==> src/rtl/ps2_pkg.sv <==
// Shared types and constants for the PS/2 host transmitter and keyboard receiver.
package ps2_pkg;

    typedef enum logic [2:0] {
        IDLE,
        INHIBIT,
        START,
        SHIFT,
        STOP,
        ACK,
        WAIT_IDLE
    } ps2_state_e;

    localparam logic [7:0] ADDR_TXDATA = 8'h00;
    localparam logic [7:0] ADDR_STATUS = 8'h01;

    localparam int STAT_BUSY    = 0;
    localparam int STAT_DONE    = 1;
    localparam int STAT_ACK_ERR = 2;
    localparam int STAT_TIMEOUT = 3;
    localparam int STAT_OVERRUN = 4;

    localparam logic [7:0] CMD_SET_LEDS = 8'hED;
    localparam logic [7:0] CMD_ENABLE   = 8'hF4;
    localparam logic [7:0] CMD_RESET    = 8'hFF;

    function automatic logic odd_parity(input logic [7:0] b);
        return ~^b;
    endfunction

endpackage

==> src/rtl/ps2_line_sync.sv <==
// Two-flop synchronizers for the PS/2 clock and data lines plus a clock falling-edge strobe.
module ps2_line_sync (
    input  logic clk,
    input  logic reset_n,
    input  logic clk_in,
    input  logic data_in,
    output logic clk_sync,
    output logic data_sync,
    output logic clk_fall
);

    logic [1:0] clk_ff;
    logic [1:0] data_ff;
    logic       clk_prev;

    // Idle bus is high; resetting to 1 avoids a phantom falling edge after reset.
    always_ff @(posedge clk) begin
        if (!reset_n) begin
            clk_ff   <= 2'b11;
            data_ff  <= 2'b11;
            clk_prev <= 1'b1;
        end else begin
            clk_ff   <= {clk_ff[0], clk_in};
            data_ff  <= {data_ff[0], data_in};
            clk_prev <= clk_ff[1];
        end
    end

    assign clk_sync  = clk_ff[1];
    assign data_sync = data_ff[1];
    assign clk_fall  = clk_prev & ~clk_ff[1];

endmodule

==> src/rtl/ps2_host_tx.sv <==
// PS/2 host-to-device command transmitter with a small memory-mapped register interface.
// state     | meaning
// IDLE      | lines released, accepting a TX byte
// INHIBIT   | clock held low, then request-to-send
// START     | start bit on the line, waiting for falling edge 1
// SHIFT     | data bits 1-7 and parity on edges 2-9
// STOP      | release data for the stop bit on edge 10
// ACK       | sample device acknowledge on edge 11
// WAIT_IDLE | wait for both lines high before finishing
module ps2_host_tx
    import ps2_pkg::*;
#(
    parameter int INHIBIT_CYCLES = 10000,
    parameter int TIMEOUT_CYCLES = 2000000
) (
    input  logic        clk,
    input  logic        reset_n,
    input  logic        ps2_clk_in,
    input  logic        ps2_data_in,
    output logic        ps2_clk_oe,
    output logic        ps2_data_oe,
    input  logic        mem_write,
    input  logic        mem_read,
    input  logic [7:0]  mem_addr,
    input  logic [31:0] mem_wdata,
    output logic [31:0] mem_rdata,
    output logic        tx_busy,
    output logic        tx_done
);

    localparam int INH_W = $clog2(INHIBIT_CYCLES + 1);
    localparam int TO_W  = $clog2(TIMEOUT_CYCLES + 1);

    ps2_state_e       state, state_nxt;
    logic [7:0]       tx_byte, byte_nxt;
    logic [3:0]       bit_idx, idx_nxt;
    logic             data_drive, drive_nxt;
    logic [INH_W-1:0] inh_cnt, inh_nxt;
    logic [TO_W-1:0]  to_cnt, to_nxt;
    logic             ack_ok, ack_ok_nxt;
    logic             set_ack_err, set_timeout, frame_ok;
    logic             done_flag, ack_err_flag, timeout_flag, overrun_flag;
    logic             clk_sync, data_sync, clk_fall;
    logic             wr_tx, rd_status;
    logic [31:0]      status_vec;
    logic             unused_wdata;

    ps2_line_sync u_sync (
        .clk       (clk),
        .reset_n   (reset_n),
        .clk_in    (ps2_clk_in),
        .data_in   (ps2_data_in),
        .clk_sync  (clk_sync),
        .data_sync (data_sync),
        .clk_fall  (clk_fall)
    );

    assign unused_wdata = ^mem_wdata[31:8];
    assign wr_tx        = mem_write && (mem_addr == ADDR_TXDATA);
    assign rd_status    = mem_read && (mem_addr == ADDR_STATUS);
    assign tx_busy      = (state != IDLE);
    assign ps2_clk_oe   = (state == INHIBIT);
    assign ps2_data_oe  = data_drive;

    always_comb begin
        state_nxt   = state;
        byte_nxt    = tx_byte;
        idx_nxt     = bit_idx;
        drive_nxt   = data_drive;
        inh_nxt     = inh_cnt;
        to_nxt      = to_cnt;
        ack_ok_nxt  = ack_ok;
        set_ack_err = 1'b0;
        set_timeout = 1'b0;
        frame_ok    = 1'b0;
        if (state inside {START, SHIFT, STOP, ACK, WAIT_IDLE}) begin
            to_nxt = to_cnt - TO_W'(1);
        end
        // Timeout has priority over any line event seen in the same cycle.
        if (state inside {START, SHIFT, STOP, ACK, WAIT_IDLE} && to_cnt == '0) begin
            state_nxt   = IDLE;
            drive_nxt   = 1'b0;
            set_timeout = 1'b1;
        end else begin
            case (state)
                IDLE: begin
                    if (wr_tx) begin
                        byte_nxt  = mem_wdata[7:0];
                        inh_nxt   = INH_W'(INHIBIT_CYCLES - 1);
                        state_nxt = INHIBIT;
                    end
                end
                INHIBIT: begin
                    if (inh_cnt == '0) begin
                        drive_nxt = 1'b1;
                        to_nxt    = TO_W'(TIMEOUT_CYCLES - 1);
                        state_nxt = START;
                    end else begin
                        inh_nxt = inh_cnt - INH_W'(1);
                    end
                end
                START: begin
                    if (clk_fall) begin
                        drive_nxt = ~tx_byte[0];
                        idx_nxt   = 4'd1;
                        state_nxt = SHIFT;
                    end
                end
                SHIFT: begin
                    if (clk_fall) begin
                        if (bit_idx == 4'd8) begin
                            drive_nxt = ~odd_parity(tx_byte);
                            state_nxt = STOP;
                        end else begin
                            drive_nxt = ~tx_byte[bit_idx[2:0]];
                            idx_nxt   = bit_idx + 4'd1;
                        end
                    end
                end
                STOP: begin
                    if (clk_fall) begin
                        drive_nxt = 1'b0;
                        state_nxt = ACK;
                    end
                end
                ACK: begin
                    if (clk_fall) begin
                        ack_ok_nxt  = ~data_sync;
                        set_ack_err = data_sync;
                        state_nxt   = WAIT_IDLE;
                    end
                end
                WAIT_IDLE: begin
                    if (clk_sync && data_sync) begin
                        frame_ok  = ack_ok;
                        state_nxt = IDLE;
                    end
                end
                default: state_nxt = IDLE;
            endcase
        end
    end

    always_comb begin
        status_vec               = '0;
        status_vec[STAT_BUSY]    = tx_busy;
        status_vec[STAT_DONE]    = done_flag;
        status_vec[STAT_ACK_ERR] = ack_err_flag;
        status_vec[STAT_TIMEOUT] = timeout_flag;
        status_vec[STAT_OVERRUN] = overrun_flag;
    end

    always_ff @(posedge clk) begin
        if (!reset_n) begin
            state        <= IDLE;
            tx_byte      <= '0;
            bit_idx      <= '0;
            data_drive   <= 1'b0;
            inh_cnt      <= '0;
            to_cnt       <= '0;
            ack_ok       <= 1'b0;
            done_flag    <= 1'b0;
            ack_err_flag <= 1'b0;
            timeout_flag <= 1'b0;
            overrun_flag <= 1'b0;
            mem_rdata    <= '0;
            tx_done      <= 1'b0;
        end else begin
            state        <= state_nxt;
            tx_byte      <= byte_nxt;
            bit_idx      <= idx_nxt;
            data_drive   <= drive_nxt;
            inh_cnt      <= inh_nxt;
            to_cnt       <= to_nxt;
            ack_ok       <= ack_ok_nxt;
            tx_done      <= frame_ok;
            // Sticky flags: a set in the same cycle as a status read survives the clear.
            done_flag    <= frame_ok    | (done_flag    & ~rd_status);
            ack_err_flag <= set_ack_err | (ack_err_flag & ~rd_status);
            timeout_flag <= set_timeout | (timeout_flag & ~rd_status);
            overrun_flag <= (wr_tx && state != IDLE) | (overrun_flag & ~rd_status);
            if (mem_read) begin
                mem_rdata <= rd_status ? status_vec : 32'd0;
            end
        end
    end

endmodule

==> config.mk <==
export PLATFORM = ihp-sg13g2
export DESIGN_NAME = ps2_host_tx
export DESIGN_NICKNAME = d
export VERILOG_FILES = /design/src/rtl/ps2_pkg.sv /design/src/rtl/ps2_line_sync.sv /design/src/rtl/ps2_host_tx.sv
export SDC_FILE = /design/constraint.sdc
export NUM_CORES = 1
export LEC_CHECK = 0
export BUFFER_PORTS_ARGS = -buffer_cell sg13g2_buf_2
export CORE_MARGIN = 20
export CORE_UTILIZATION = 25
export CTS_BUF_LIST = sg13g2_buf_4 sg13g2_buf_8
export DETAILED_ROUTE_END_ITERATION = 12
export GPL_ROUTABILITY_DRIVEN = 0
export SYNTH_ARGS = -nofsm -noshare
export SYNTH_HDL_FRONTEND = slang
export SYNTH_HIERARCHICAL = 1
export SYNTH_SLANG_ARGS = --single-unit
==> constraint.sdc <==
create_clock -name clk -period 1.88 [get_ports clk]
set_input_delay 0.282 -clock clk [delete_from_list [all_inputs] [get_ports clk]]
set_output_delay 0.282 -clock clk [all_outputs]
set_load 0.02 [all_outputs]
==> summary.txt, run 1 <==
CTS
  • CTS sink cnt: 67
  • Number of H-tree levels: 4
  • CTS tree: built
  • Postcts setup bufs: 0
  • Worst-Skew Late Latency: 0.23 ns
  • Post-cts sizing count: 0
  • Maximum buffer depth of the clock tree: 2
  • Hold-fix buffers, CTS: 0
  • Clock-pin slew on the worst setup and hold paths: 0.03 ns
  • Total CTS buffers: 17
  • CTS root buffer: buf_8

Critical path
  • Req. time, crit path: 1.99 ns
  • Crit. Startpoint: to_cnt[3]
  • Worst Setup End Kind: flop
  • Worst r2r src: to_cnt[3]
  • WS Path Type: flop to flop
  • Startpoint Class: flop
  • Crit path DAT: 1.65 ns
  • Reg-to-Reg End: ack_ok
  • R2R depth: 5
  • CP Max Fanout: 7
  • Critical Path End: ack_ok
  • Worst R2R Setup Slack: 0.34 ns

Detailed routing
  • First DRT Iteration DRCs: 83
  • DR DRC count: 0
  • DR pass1 iterations: 4
  • Final WL: 11700 microns
  • Routed len/inst: 21.4 microns
  • Via count: 2989
  • DRT antenna net count: 0
  • Via density: 5.44

Die
  • Die ar.: 0.0420 sq mm
  • Num tapcells: 0
  • Site Rows: 42
  • Die X: 205 microns
  • I/O pin total: 82
  • Die Y: 205 microns
  • Core area: 0.0261 sq mm
  • Initial Util: 26.0%

Hold path
  • Worst Hold Class: input pin to flop

STA
  • Layout Skew: 0.00584 ns
  • Setup tns final: 0 ns
  • Max-fanout violation count: 1
  • Part of the cycle the worst path needs: 82.0%
  • FMAX: 0.649 GHz
  • Slew Viols, Final: 0
  • Final Hold Vio Count: 0
  • Worst Max-Slew Pin Slew: 0.346 ns
  • Max transition margin: 86.2%
  • Final critical-path setup slack: 0.339 ns
  • RSZ-0062 raised after global routing: no
  • Final setup viols: 0
  • Minimum clock period after layout: 1.54 ns
  • Fin Hold WS: 0.214 ns

Synthesis
  • Post-synthesis mux area share: 3.26%
  • Post-synthesis xor/xnor area fraction: 5.13%
  • Share of the synthesized area in the top cell type: 48.3%
  • Synth cell types: 37
  • Synth area leaders: dfrbpq_1 (48%), buf_1 (4.8%), a21oi_1 (4.5%)
  • Simple-gate area share of the yosys netlist: 24.9%
  • Mapped Cells: 421
  • Synth area leader: dfrbpq_1
  • Largest family of logic cells by synthesized area: simple AND/OR/NAND/NOR gates
  • FF+latch count, synth: 67
  • Sequential element share of the synthesized area: 48.3%
  • Syn. warnings: 4
  • Syn Area/Cell: 16.1 sq um
  • Post-Syn Area: 0.00679 sq mm
  • Most used flip-flop cell after synthesis: dfrbpq_1
  • Fraction of the mapped netlist area in compound gates: 11.4%

GRT
  • Total global-route track usage: 3.90%
  • Initial antenna violation count: 0
  • Metal2 global-route usage: 8.80%
  • First-pass GRT wire length: 19100 microns
  • Vias in the first global route: 3173
  • GRT Metal3 Usage: 6.99%
  • Global route overflow: 0
  • Gr busiest metal: Metal2
  • Largest net degree at the start of global routing: 17
  • Metal4 usage: 0%

Layout
  • Share of cells above drive strength 1: 10.4%
  • Filler cell count in the final layout: 1771
  • Sequential Area: 0.00328 sq mm
  • Area grow syn2layout: 17.9%
  • Footprint of the multi-input gates: 0.00303 sq mm
  • ANT cells: 0
  • Number of nets in the layout: 584
  • Finished Cell Area: 0.00801 sq mm
  • Post-route core utilization: 30.6%

Job
  • Maxcap violations: 0

Power and ir drop
  • Peak supply drop: 7.41 mV
  • PD cells: 390 mW/mm^2
  • Leak Pwr: 1160 nW

Run status
  • Failing checks: max-fanout violations
  • Outcome: finished with violations

Placed design
  • Placed cell area: 0.00754 sq mm
  • Place WS: 0.176 ns
  • Port buffer count: 30
  • HPWL after DPL: 8940 microns
-- worst min path at each step --
stage,from,to,slack (ns),depth (start not counted)
6_report,ps2_clk_in,u_sync/clk_ff[0],0.21,2
5_1_grt,ps2_clk_in,u_sync/clk_ff[0],0.20,2
4_1_cts,ps2_clk_in,u_sync/clk_ff[0],0.20,2
3_5_place_dp,u_sync/data_ff[0],u_sync/data_ff[1],0.26,1
3_3_place_gp,u_sync/clk_ff[0],u_sync/clk_ff[1],0.25,1
2_1_floorplan,u_sync/clk_ff[0],u_sync/clk_ff[1],0.25,1
-- per-stage QoR --
stage / power, W / cells
2_1_floorplan: 0.00202 / 512
3_3_place_gp: 0.00204 / 519
3_5_place_dp: 0.00204 / 519
4_1_cts: 0.00315 / 549
5_1_grt: 0.00323 / 549
6_report: 0.00312 / 549
-- cell type report --
class / count / share of cell area (%)
tie: 94 / 8.52
clock buffer: 17 / 5.01
timing repair buffer: 55 / 5.66
inverter: 16 / 1.11
clock inverter: 13 / 0.884
multi-input combinational: 287 / 37.8
sequential: 67 / 41.0
-- cells in the final DEF, fill, tap and decap left out, drive strengths merged --
| cell | instances |
|---|---|
| tielo | 27 |
| nand3 | 14 |
| or2 | 8 |
| nor2 | 26 |
| or3 | 5 |
| nor3 | 22 |
| mux2 | 8 |
| xnor2 | 21 |
| o21ai | 23 |
| nand2b | 9 |
| nand3b | 2 |
| a22oi | 7 |
| and2 | 17 |
| and3 | 4 |
| a221oi | 5 |
| inv | 29 |
| xor2 | 3 |
| dfrbpq | 67 |
| buf | 72 |
| tiehi | 67 |
| mux4 | 2 |
| or4 | 4 |
| a21oi | 36 |
| a21o | 6 |
| and4 | 2 |
| nor4 | 20 |
| nand4 | 12 |
| nor2b | 9 |
| nand2 | 22 |
-- registers in the layout, indices dropped and copies added, names as in the netlist, 2 cells and up --
register / cells
u_sync/data_ff: 2
tx_byte: 8
bit_idx: 4
inh_cnt: 14
state: 3
mem_rdata: 5
to_cnt: 21
u_sync/clk_ff: 2
-- critical path, cell delays in order (launching register included) --
cell      delay, ns
dfrbpq_1       0.23
nor4_1         0.16
nand3b_1       0.31
nor4_2         0.37
or3_1          0.22
and3_1         0.13
-- cell families after synthesis --
logic type	count (synthesis)
AO/OA/AOI/OAI	77
buffers and inverters	64
other	3
XOR/XNOR	24
multiplexers	10
AND/OR/NAND/NOR	176
flip-flops	67
-- synth_stat cells, types with 3 or more instances --
| cell type | count |
|---|---|
| xnor2_1 | 21 |
| nor3_1 | 19 |
| and2_1 | 17 |
| xor2_1 | 3 |
| a21oi_1 | 34 |
| nor2b_1 | 8 |
| dfrbpq_1 | 67 |
| nand3_1 | 14 |
| o21ai_1 | 23 |
| nand2_1 | 22 |
| nor2_1 | 26 |
| nand4_1 | 12 |
| a22oi_1 | 7 |
| or4_1 | 4 |
| inv_1 | 15 |
| nor3_2 | 3 |
| nor4_1 | 18 |
| buf_1 | 45 |
| a221oi_1 | 5 |
| a21o_1 | 6 |
| or2_1 | 7 |
| nand2b_1 | 9 |
| mux2_1 | 8 |
| and3_1 | 4 |
| or3_1 | 5 |
-- layer usage --
metal	wire length (microns)	up-vias	share of wire, %
Metal1	-	1658	-
Metal2	6050	1301	52
Metal3	5530	30	47
Metal4	149	0	1.3
Metal5	0	-	0
-- report_power, final --
group | switching [W] | internal [W] | total [W]
Sequential | 0.00000327 | 0.00193 | 0.00193
Combinational | 0.0000728 | 0.0000245 | 0.0000974
Clock | 0.000416 | 0.000677 | 0.00109
Power figures use the tool's default switching activity.
==> inputs of run 2 (changes only) <==
--- a/config.mk
+++ b/config.mk
@@ -5,6 +5,7 @@
 export SDC_FILE = /design/constraint.sdc
 export NUM_CORES = 1
 export LEC_CHECK = 0
+export ABC_AREA = 1
 export BUFFER_PORTS_ARGS = -buffer_cell sg13g2_buf_2
 export CORE_MARGIN = 20
 export CORE_UTILIZATION = 25
==> constraint.sdc (replaced) <==
create_clock -name clk -period 1.3 [get_ports clk]
set_input_delay 0.195 -clock clk [delete_from_list [all_inputs] [get_ports clk]]
set_output_delay 0.195 -clock clk [all_outputs]
set_load 0.02 [all_outputs]
==> summary.txt, run 2 <==
Layout
  • Final std cells w/o fill: 708
  • Largest registers: to_cnt (21), inh_cnt (14), tx_byte (8)
  • Commonest non-fill, non-tap cell in the layout: buf_1
  • Commonest non-fill, non-tap cells in the layout: buf_1 (90), inv_1 (69), tiehi (67), dfrbpq_1 (64), nand2_1 (52)
  • Share of cells above drive strength 1: 20.6%
  • Top reg by flops: to_cnt
  • Max reg flops: 21
  • Area grow syn2layout: 34.9%
  • Number of nets in the layout: 743
  • ANT cells: 0
  • Post-route core utilization: 35.2%

STA
  • Final setup viols: 48
  • Part of the cycle the worst path needs: 110%
  • RSZ-0062 raised after global routing: yes
  • Worst Max-Slew Pin Slew: 0.216 ns
  • Max transition margin: 91.4%
  • Minimum clock period after layout: 1.43 ns
  • Fin Hold WS: 0.128 ns
  • Layout Skew: 0.00458 ns
  • Slew Viols, Final: 0
  • Final Hold Vio Count: 0
  • FMAX: 0.698 GHz
  • Max-fanout violation count: 1
  • Final critical-path setup slack: -0.133 ns

Critical path
  • Slowest CP cell: dfrbpq_1
  • Crit path buf inv count: 9
  • Most common cell on crit path: buf_1
  • Worst Setup End Kind: flop
  • Startpoint Class: flop
  • WS Path Type: flop to flop
  • CP delay by family, top: buffers and inverters
  • CP max stage delay: 0.18 ns
  • Crit path DAT: 1.55 ns
  • Req. time, crit path: 1.41 ns
  • CP Max Fanout: 3
  • Critical-path cell list: nor2_2 > buf_1 > nand3_1 > buf_1 > buf_1 > buf_1 > buf_1 > buf_1 > buf_1 > buf_1 > buf_1 > nand2_1 > a21o_1 > nand4_1 > nand2_1 > nor2_1

CTS
  • Maximum buffer depth of the clock tree: 2
  • Clock-pin slew on the worst setup and hold paths: 0.03 ns
  • Number of H-tree levels: 4
  • Hold-fix buffers, CTS: 0
  • Worst-Skew Late Latency: 0.23 ns
  • CTS root buffer: buf_8
  • CTS tree: built
  • Total CTS buffers: 17
  • CTS sink cnt: 67

Synthesis
  • Syn. warnings: 4
  • Mapped Cells: 481
  • Synth area leaders: dfrbpq_1 (48%), a21oi_1 (7.5%), nand2_1 (6.4%)
  • Most frequent cells after synthesis: dfrbpq_1 (67), nand2_1 (60), inv_1 (57)
  • Most used flip-flop cell after synthesis: dfrbpq_1
  • Post-Syn Area: 0.00681 sq mm
  • Synth area leader: dfrbpq_1
  • Count leader, synth: dfrbpq_1
  • Syn Area/Cell: 14.2 sq um
  • FF+latch count, synth: 67
  • Share of the synthesized area in the top cell type: 48.2%
  • Synth cell types: 32
  • Sequential element share of the synthesized area: 48.2%

Die
  • Die ar.: 0.0421 sq mm
  • Num tapcells: 0
  • Core area: 0.0261 sq mm
  • Site Rows: 42
  • Die X: 205 microns
  • I/O pin total: 82
  • Die Y: 205 microns
  • Initial Util: 26.1%

Detailed routing
  • First DRT Iteration DRCs: 136
  • DR DRC count: 0
  • Final WL: 13000 microns
  • Routed len/inst: 18.3 microns
  • Via count: 3388
  • Via density: 4.79
  • DRT antenna net count: 0
  • DR pass1 iterations: 4

Placed design
  • HPWL after DPL: 9520 microns
  • Port buffer count: 30
  • Inst Count DP: 647

GRT
  • Largest net degree at the start of global routing: 17
  • Initial antenna violation count: 0
  • Global route overflow: 0
  • Total global-route track usage: 4.12%
  • First-pass GRT wire length: 20100 microns
  • Vias in the first global route: 3480

Run status
  • Failing checks: max-fanout violations, negative setup slack
  • Outcome: finished with violations

Power and ir drop
  • Peak supply drop: 13.5 mV
  • PD cells: 1040 mW/mm^2
  • Leak Pwr: 1100 nW

Hold path
  • Worst Hold Class: input pin to flop

Job
  • Maxcap violations: 0
[run 2: cell types whose count changed in the layout (fill, tap and decap cells not counted), moves of 10 or more]
cell / change
nand2_1: +30
inv_1: +41
a21oi_2: +22
nor2_2: +10
nor4_1: -16
nor2_1: +16
nand2_2: +20
and2_1: -11
buf_1: +65
[run 2: repair_timing]
item	CTS	global route
endpoints found under the setup margin	46	55
pin swaps	19	13
resized for setup	29	33
setup buffers	26	7
endpoints found under the hold margin	0	0
[run 2: per-stage QoR]
stage	area [sq um]	worst slack (ns)	setup TNS (ns)	total power [W]
floorplan	7500	-0.143	-2.64	0.00611
global placement	8160	-0.102	-2.12	0.00713
detailed placement	8160	-0.130	-2.37	0.00718
CTS	8940	-0.126	-3.79	0.00918
global route	9200	-0.320	-12.39	0.0101
finish	9200	-0.133	-4.22	0.00952
[run 2: kinds of logic (layout without fill, tap and decap cells)]
kind of cell / count (synthesis) / in the layout / synth area share (%)
mux: 1 / 1 / 0.266
buf+inv: 100 / 236 / 9.66
simple gates: 203 / 203 / 25.6
flops: 67 / 67 / 48.2
other cells: 3 / 94 / 0.319
compound gates: 91 / 91 / 12.6
xor+xnor: 16 / 16 / 3.41
[run 2: layout make-up]
| cell class | count | area (sq um) |
|---|---|---|
| clock inverters | 13 | 70.8 |
| flip-flops and latches | 67 | 3290 |
| repair buffers | 144 | 1340 |
| multi-input cells | 311 | 3050 |
| inverters | 62 | 363 |
| fillers | 1728 | 16900 |
| clock buffers | 17 | 401 |
| tie cells | 94 | 682 |
[run 2: power by group]
part           switching [W]  internal, W
clock network       0.000606     0.000980
logic                0.00217      0.00197
registers           0.000230      0.00357
[run 2: final timing paths]
path | start | end | slack, ns | cells after the start
worst max-delay path | inh_cnt[0] | inh_cnt[4] | -0.13 | 16
worst min register to register | u_sync/clk_ff[0] | u_sync/clk_ff[1] | 0.27 | 2
worst max register to register | inh_cnt[0] | inh_cnt[4] | -0.13 | 16
worst min-delay path | ps2_data_in | u_sync/data_ff[0] | 0.13 | 3
[run 2: worst min-delay path: cells and delay by family]
family,cells,cell delay [ns]
simple gates,1,0.03
buf+inv,2,0.10
[run 2: per-layer routing]
| layer | track usage (%) | up-vias | routed length (microns) |
|---|---|---|---|
| Metal2 | 10.3 | 1411 | 7330 |
| Metal1 | - | 1938 | - |
| Metal4 | 0 | 0 | 191 |
| Metal5 | 0 | - | 0 |
| Metal3 | 6.61 | 39 | 5440 |
==> inputs of run 3 (changes only) <==
--- a/config.mk
+++ b/config.mk
@@ -7,7 +7,7 @@
 export LEC_CHECK = 0
 export ABC_AREA = 1
 export BUFFER_PORTS_ARGS = -buffer_cell sg13g2_buf_2
-export CORE_MARGIN = 20
+export CORE_MARGIN = 24
 export CORE_UTILIZATION = 25
 export CTS_BUF_LIST = sg13g2_buf_4 sg13g2_buf_8
 export DETAILED_ROUTE_END_ITERATION = 12
==> summary.txt, run 3 (synthesized netlist as in run 2, its figures left out) <==
Run status
  • Outcome: finished with violations
  • Failing checks: max-fanout violations, negative setup slack

Layout
  • Largest registers: to_cnt (21), inh_cnt (14), tx_byte (8)
  • Number of nets in the layout: 756
  • Filler cell count in the final layout: 1811
  • Finished Cell Area: 0.00923 sq mm
  • Share of cells above drive strength 1: 21.4%
  • ANT cells: 0
  • Post-route core utilization: 34.5%
  • Commonest non-fill, non-tap cells in the layout: buf_1 (101), inv_1 (67), tiehi (67), dfrbpq_1 (63), nand2_1 (51)
  • Sequential Area: 0.00329 sq mm
  • Area grow syn2layout: 35.5%
  • Top reg by flops: to_cnt
  • Commonest non-fill, non-tap cell in the layout: buf_1
  • Footprint of the multi-input gates: 0.00305 sq mm
  • Max reg flops: 21
  • Final std cells w/o fill: 721

CTS
  • Number of H-tree levels: 4
  • Worst-Skew Late Latency: 0.23 ns
  • Hold-fix buffers, CTS: 0
  • CTS sink cnt: 67
  • CTS tree: built
  • Clock-pin slew on the worst setup and hold paths: 0.03 ns
  • Maximum buffer depth of the clock tree: 2
  • CTS root buffer: buf_8
  • Total CTS buffers: 17

Power and ir drop
  • Logic pwr share: 43.0%
  • Leak Pwr: 1130 nW
  • Switching Fraction: 31.7%
  • Clk pwr share: 16.9%
  • Tot Pwr: 0.00945 W
  • Sw power: 0.00299 W
  • Part of the power in registers: 40.1%
  • PD cells: 1020 mW/mm^2
  • Internal power: 0.00646 W
  • Peak supply drop: 33.1 mV

Placed design
  • Inst Count DP: 652
  • Port buffer count: 30
  • HPWL after DPL: 9510 microns
  • Placed cell area: 0.00820 sq mm

Detailed routing
  • Routed len/inst: 17.9 microns
  • Via density: 4.77
  • DR DRC count: 0
  • Via count: 3437
  • DR pass1 iterations: 4
  • First DRT Iteration DRCs: 133
  • DRT antenna net count: 0
  • Final WL: 12900 microns

Die
  • I/O pin total: 82
  • Initial Util: 25.5%
  • Die ar.: 0.0454 sq mm
  • Num tapcells: 0
  • Die Y: 213 microns
  • Die X: 213 microns
  • Core area: 0.0268 sq mm
  • Site Rows: 43

GRT
  • Global route overflow: 0
  • GRT Metal3 Usage: 6.05%
  • Largest net degree at the start of global routing: 17
  • Metal4 usage: 0.0292%
  • First-pass GRT wire length: 20600 microns
  • Total global-route track usage: 3.90%
  • Gr busiest metal: Metal2
  • Metal2 global-route usage: 9.93%
  • Vias in the first global route: 3545
  • Initial antenna violation count: 0

STA
  • FMAX: 0.713 GHz
  • Final Hold Vio Count: 0
  • Worst Max-Slew Pin Slew: 0.214 ns
  • Slew Viols, Final: 0
  • Part of the cycle the worst path needs: 108%
  • Minimum clock period after layout: 1.40 ns
  • Max-fanout violation count: 1
  • Max transition margin: 91.4%
  • Final setup viols: 39
  • Final critical-path setup slack: -0.103 ns
  • Layout Skew: 0.00433 ns
  • RSZ-0062 raised after global routing: yes
  • Fin Hold WS: 0.128 ns

Critical path
  • Req. time, crit path: 1.41 ns
  • Critical-path cell list: nor2_2 > nand4_1 > nor3_2 > nand4_1 > nor2_2 > nand3_1 > buf_2 > nand3_1 > buf_4 > nand2_2 > nand2_2 > nor2b_2
  • WS Path Type: flop to flop
  • Worst Setup End Kind: flop
  • Slowest CP cell: dfrbpq_2
  • CP Max Fanout: 6
  • Crit path DAT: 1.52 ns
  • Crit path buf inv count: 2
  • Startpoint Class: flop
  • CP delay by family, top: simple AND/OR/NAND/NOR gates
  • CP max stage delay: 0.18 ns

Hold path
  • Worst Hold Class: input pin to flop

Job
  • Maxcap violations: 0
-- run 3: changes by cell type in the layout (fill, tap and decap cells not counted), sizes merged --
cell,delta
buf,+13
-- run 3: stage by stage --
stage          setup slack [ns]  TNS (ns)
2_1_floorplan            -0.143     -2.64
3_3_place_gp             -0.145     -3.69
3_5_place_dp             -0.147     -3.06
4_1_cts                 -0.0828     -1.97
5_1_grt                  -0.242     -8.31
6_report                 -0.103     -2.22
-- run 3: routing by layer --
metal,routed length (microns),share of wire (%)
Metal5,0,0
Metal4,105,0.81
Metal3,5250,41
Metal2,7550,58
-- run 3: repair_timing --
action | CTS | global route
endpoints found under the setup margin | 45 | 54
setup buffers | 22 | 23
resized for setup | 22 | 42
pin swaps | 15 | 16
-- run 3: cell type report --
class	count	share of cell area, %
clock buffers	17	4.34
repair buffers	157	14.9
flip-flops and latches	67	35.6
clock inverters	13	0.767
multi-input cells	311	33.1
inverters	62	3.93
tie cells	94	7.39
-- run 3: worst reg2reg max path, stage delays in order, from the launching register on --
cell	delay (ns)
dfrbpq_2	0.18
nor2_2	0.08
nand4_1	0.14
nor3_2	0.12
nand4_1	0.15
nor2_2	0.09
nand3_1	0.12
buf_2	0.11
nand3_1	0.06
buf_4	0.13
nand2_2	0.05
nand2_2	0.03
nor2b_2	0.03
-- run 3: power groups by stage --
stage	clock network [W]	logic, W	registers, W
2_1_floorplan	0	0.00233	0.00378
3_3_place_gp	0	0.00334	0.00379
3_5_place_dp	0	0.00337	0.00379
4_1_cts	0.00164	0.00363	0.00377
5_1_grt	0.00175	0.00454	0.00383
6_report	0.00160	0.00406	0.00379
-- run 3: path summary, 6_finish.rpt --
check                                       from                to  slack [ns]  cells after the start
worst max-delay path                  inh_cnt[0]       inh_cnt[11]       -0.10                     12
worst min-delay path                  ps2_clk_in  u_sync/clk_ff[0]        0.13                      3
worst max register to register        inh_cnt[0]       inh_cnt[11]       -0.10                     12
worst min register to register  u_sync/clk_ff[0]  u_sync/clk_ff[1]        0.27                      2
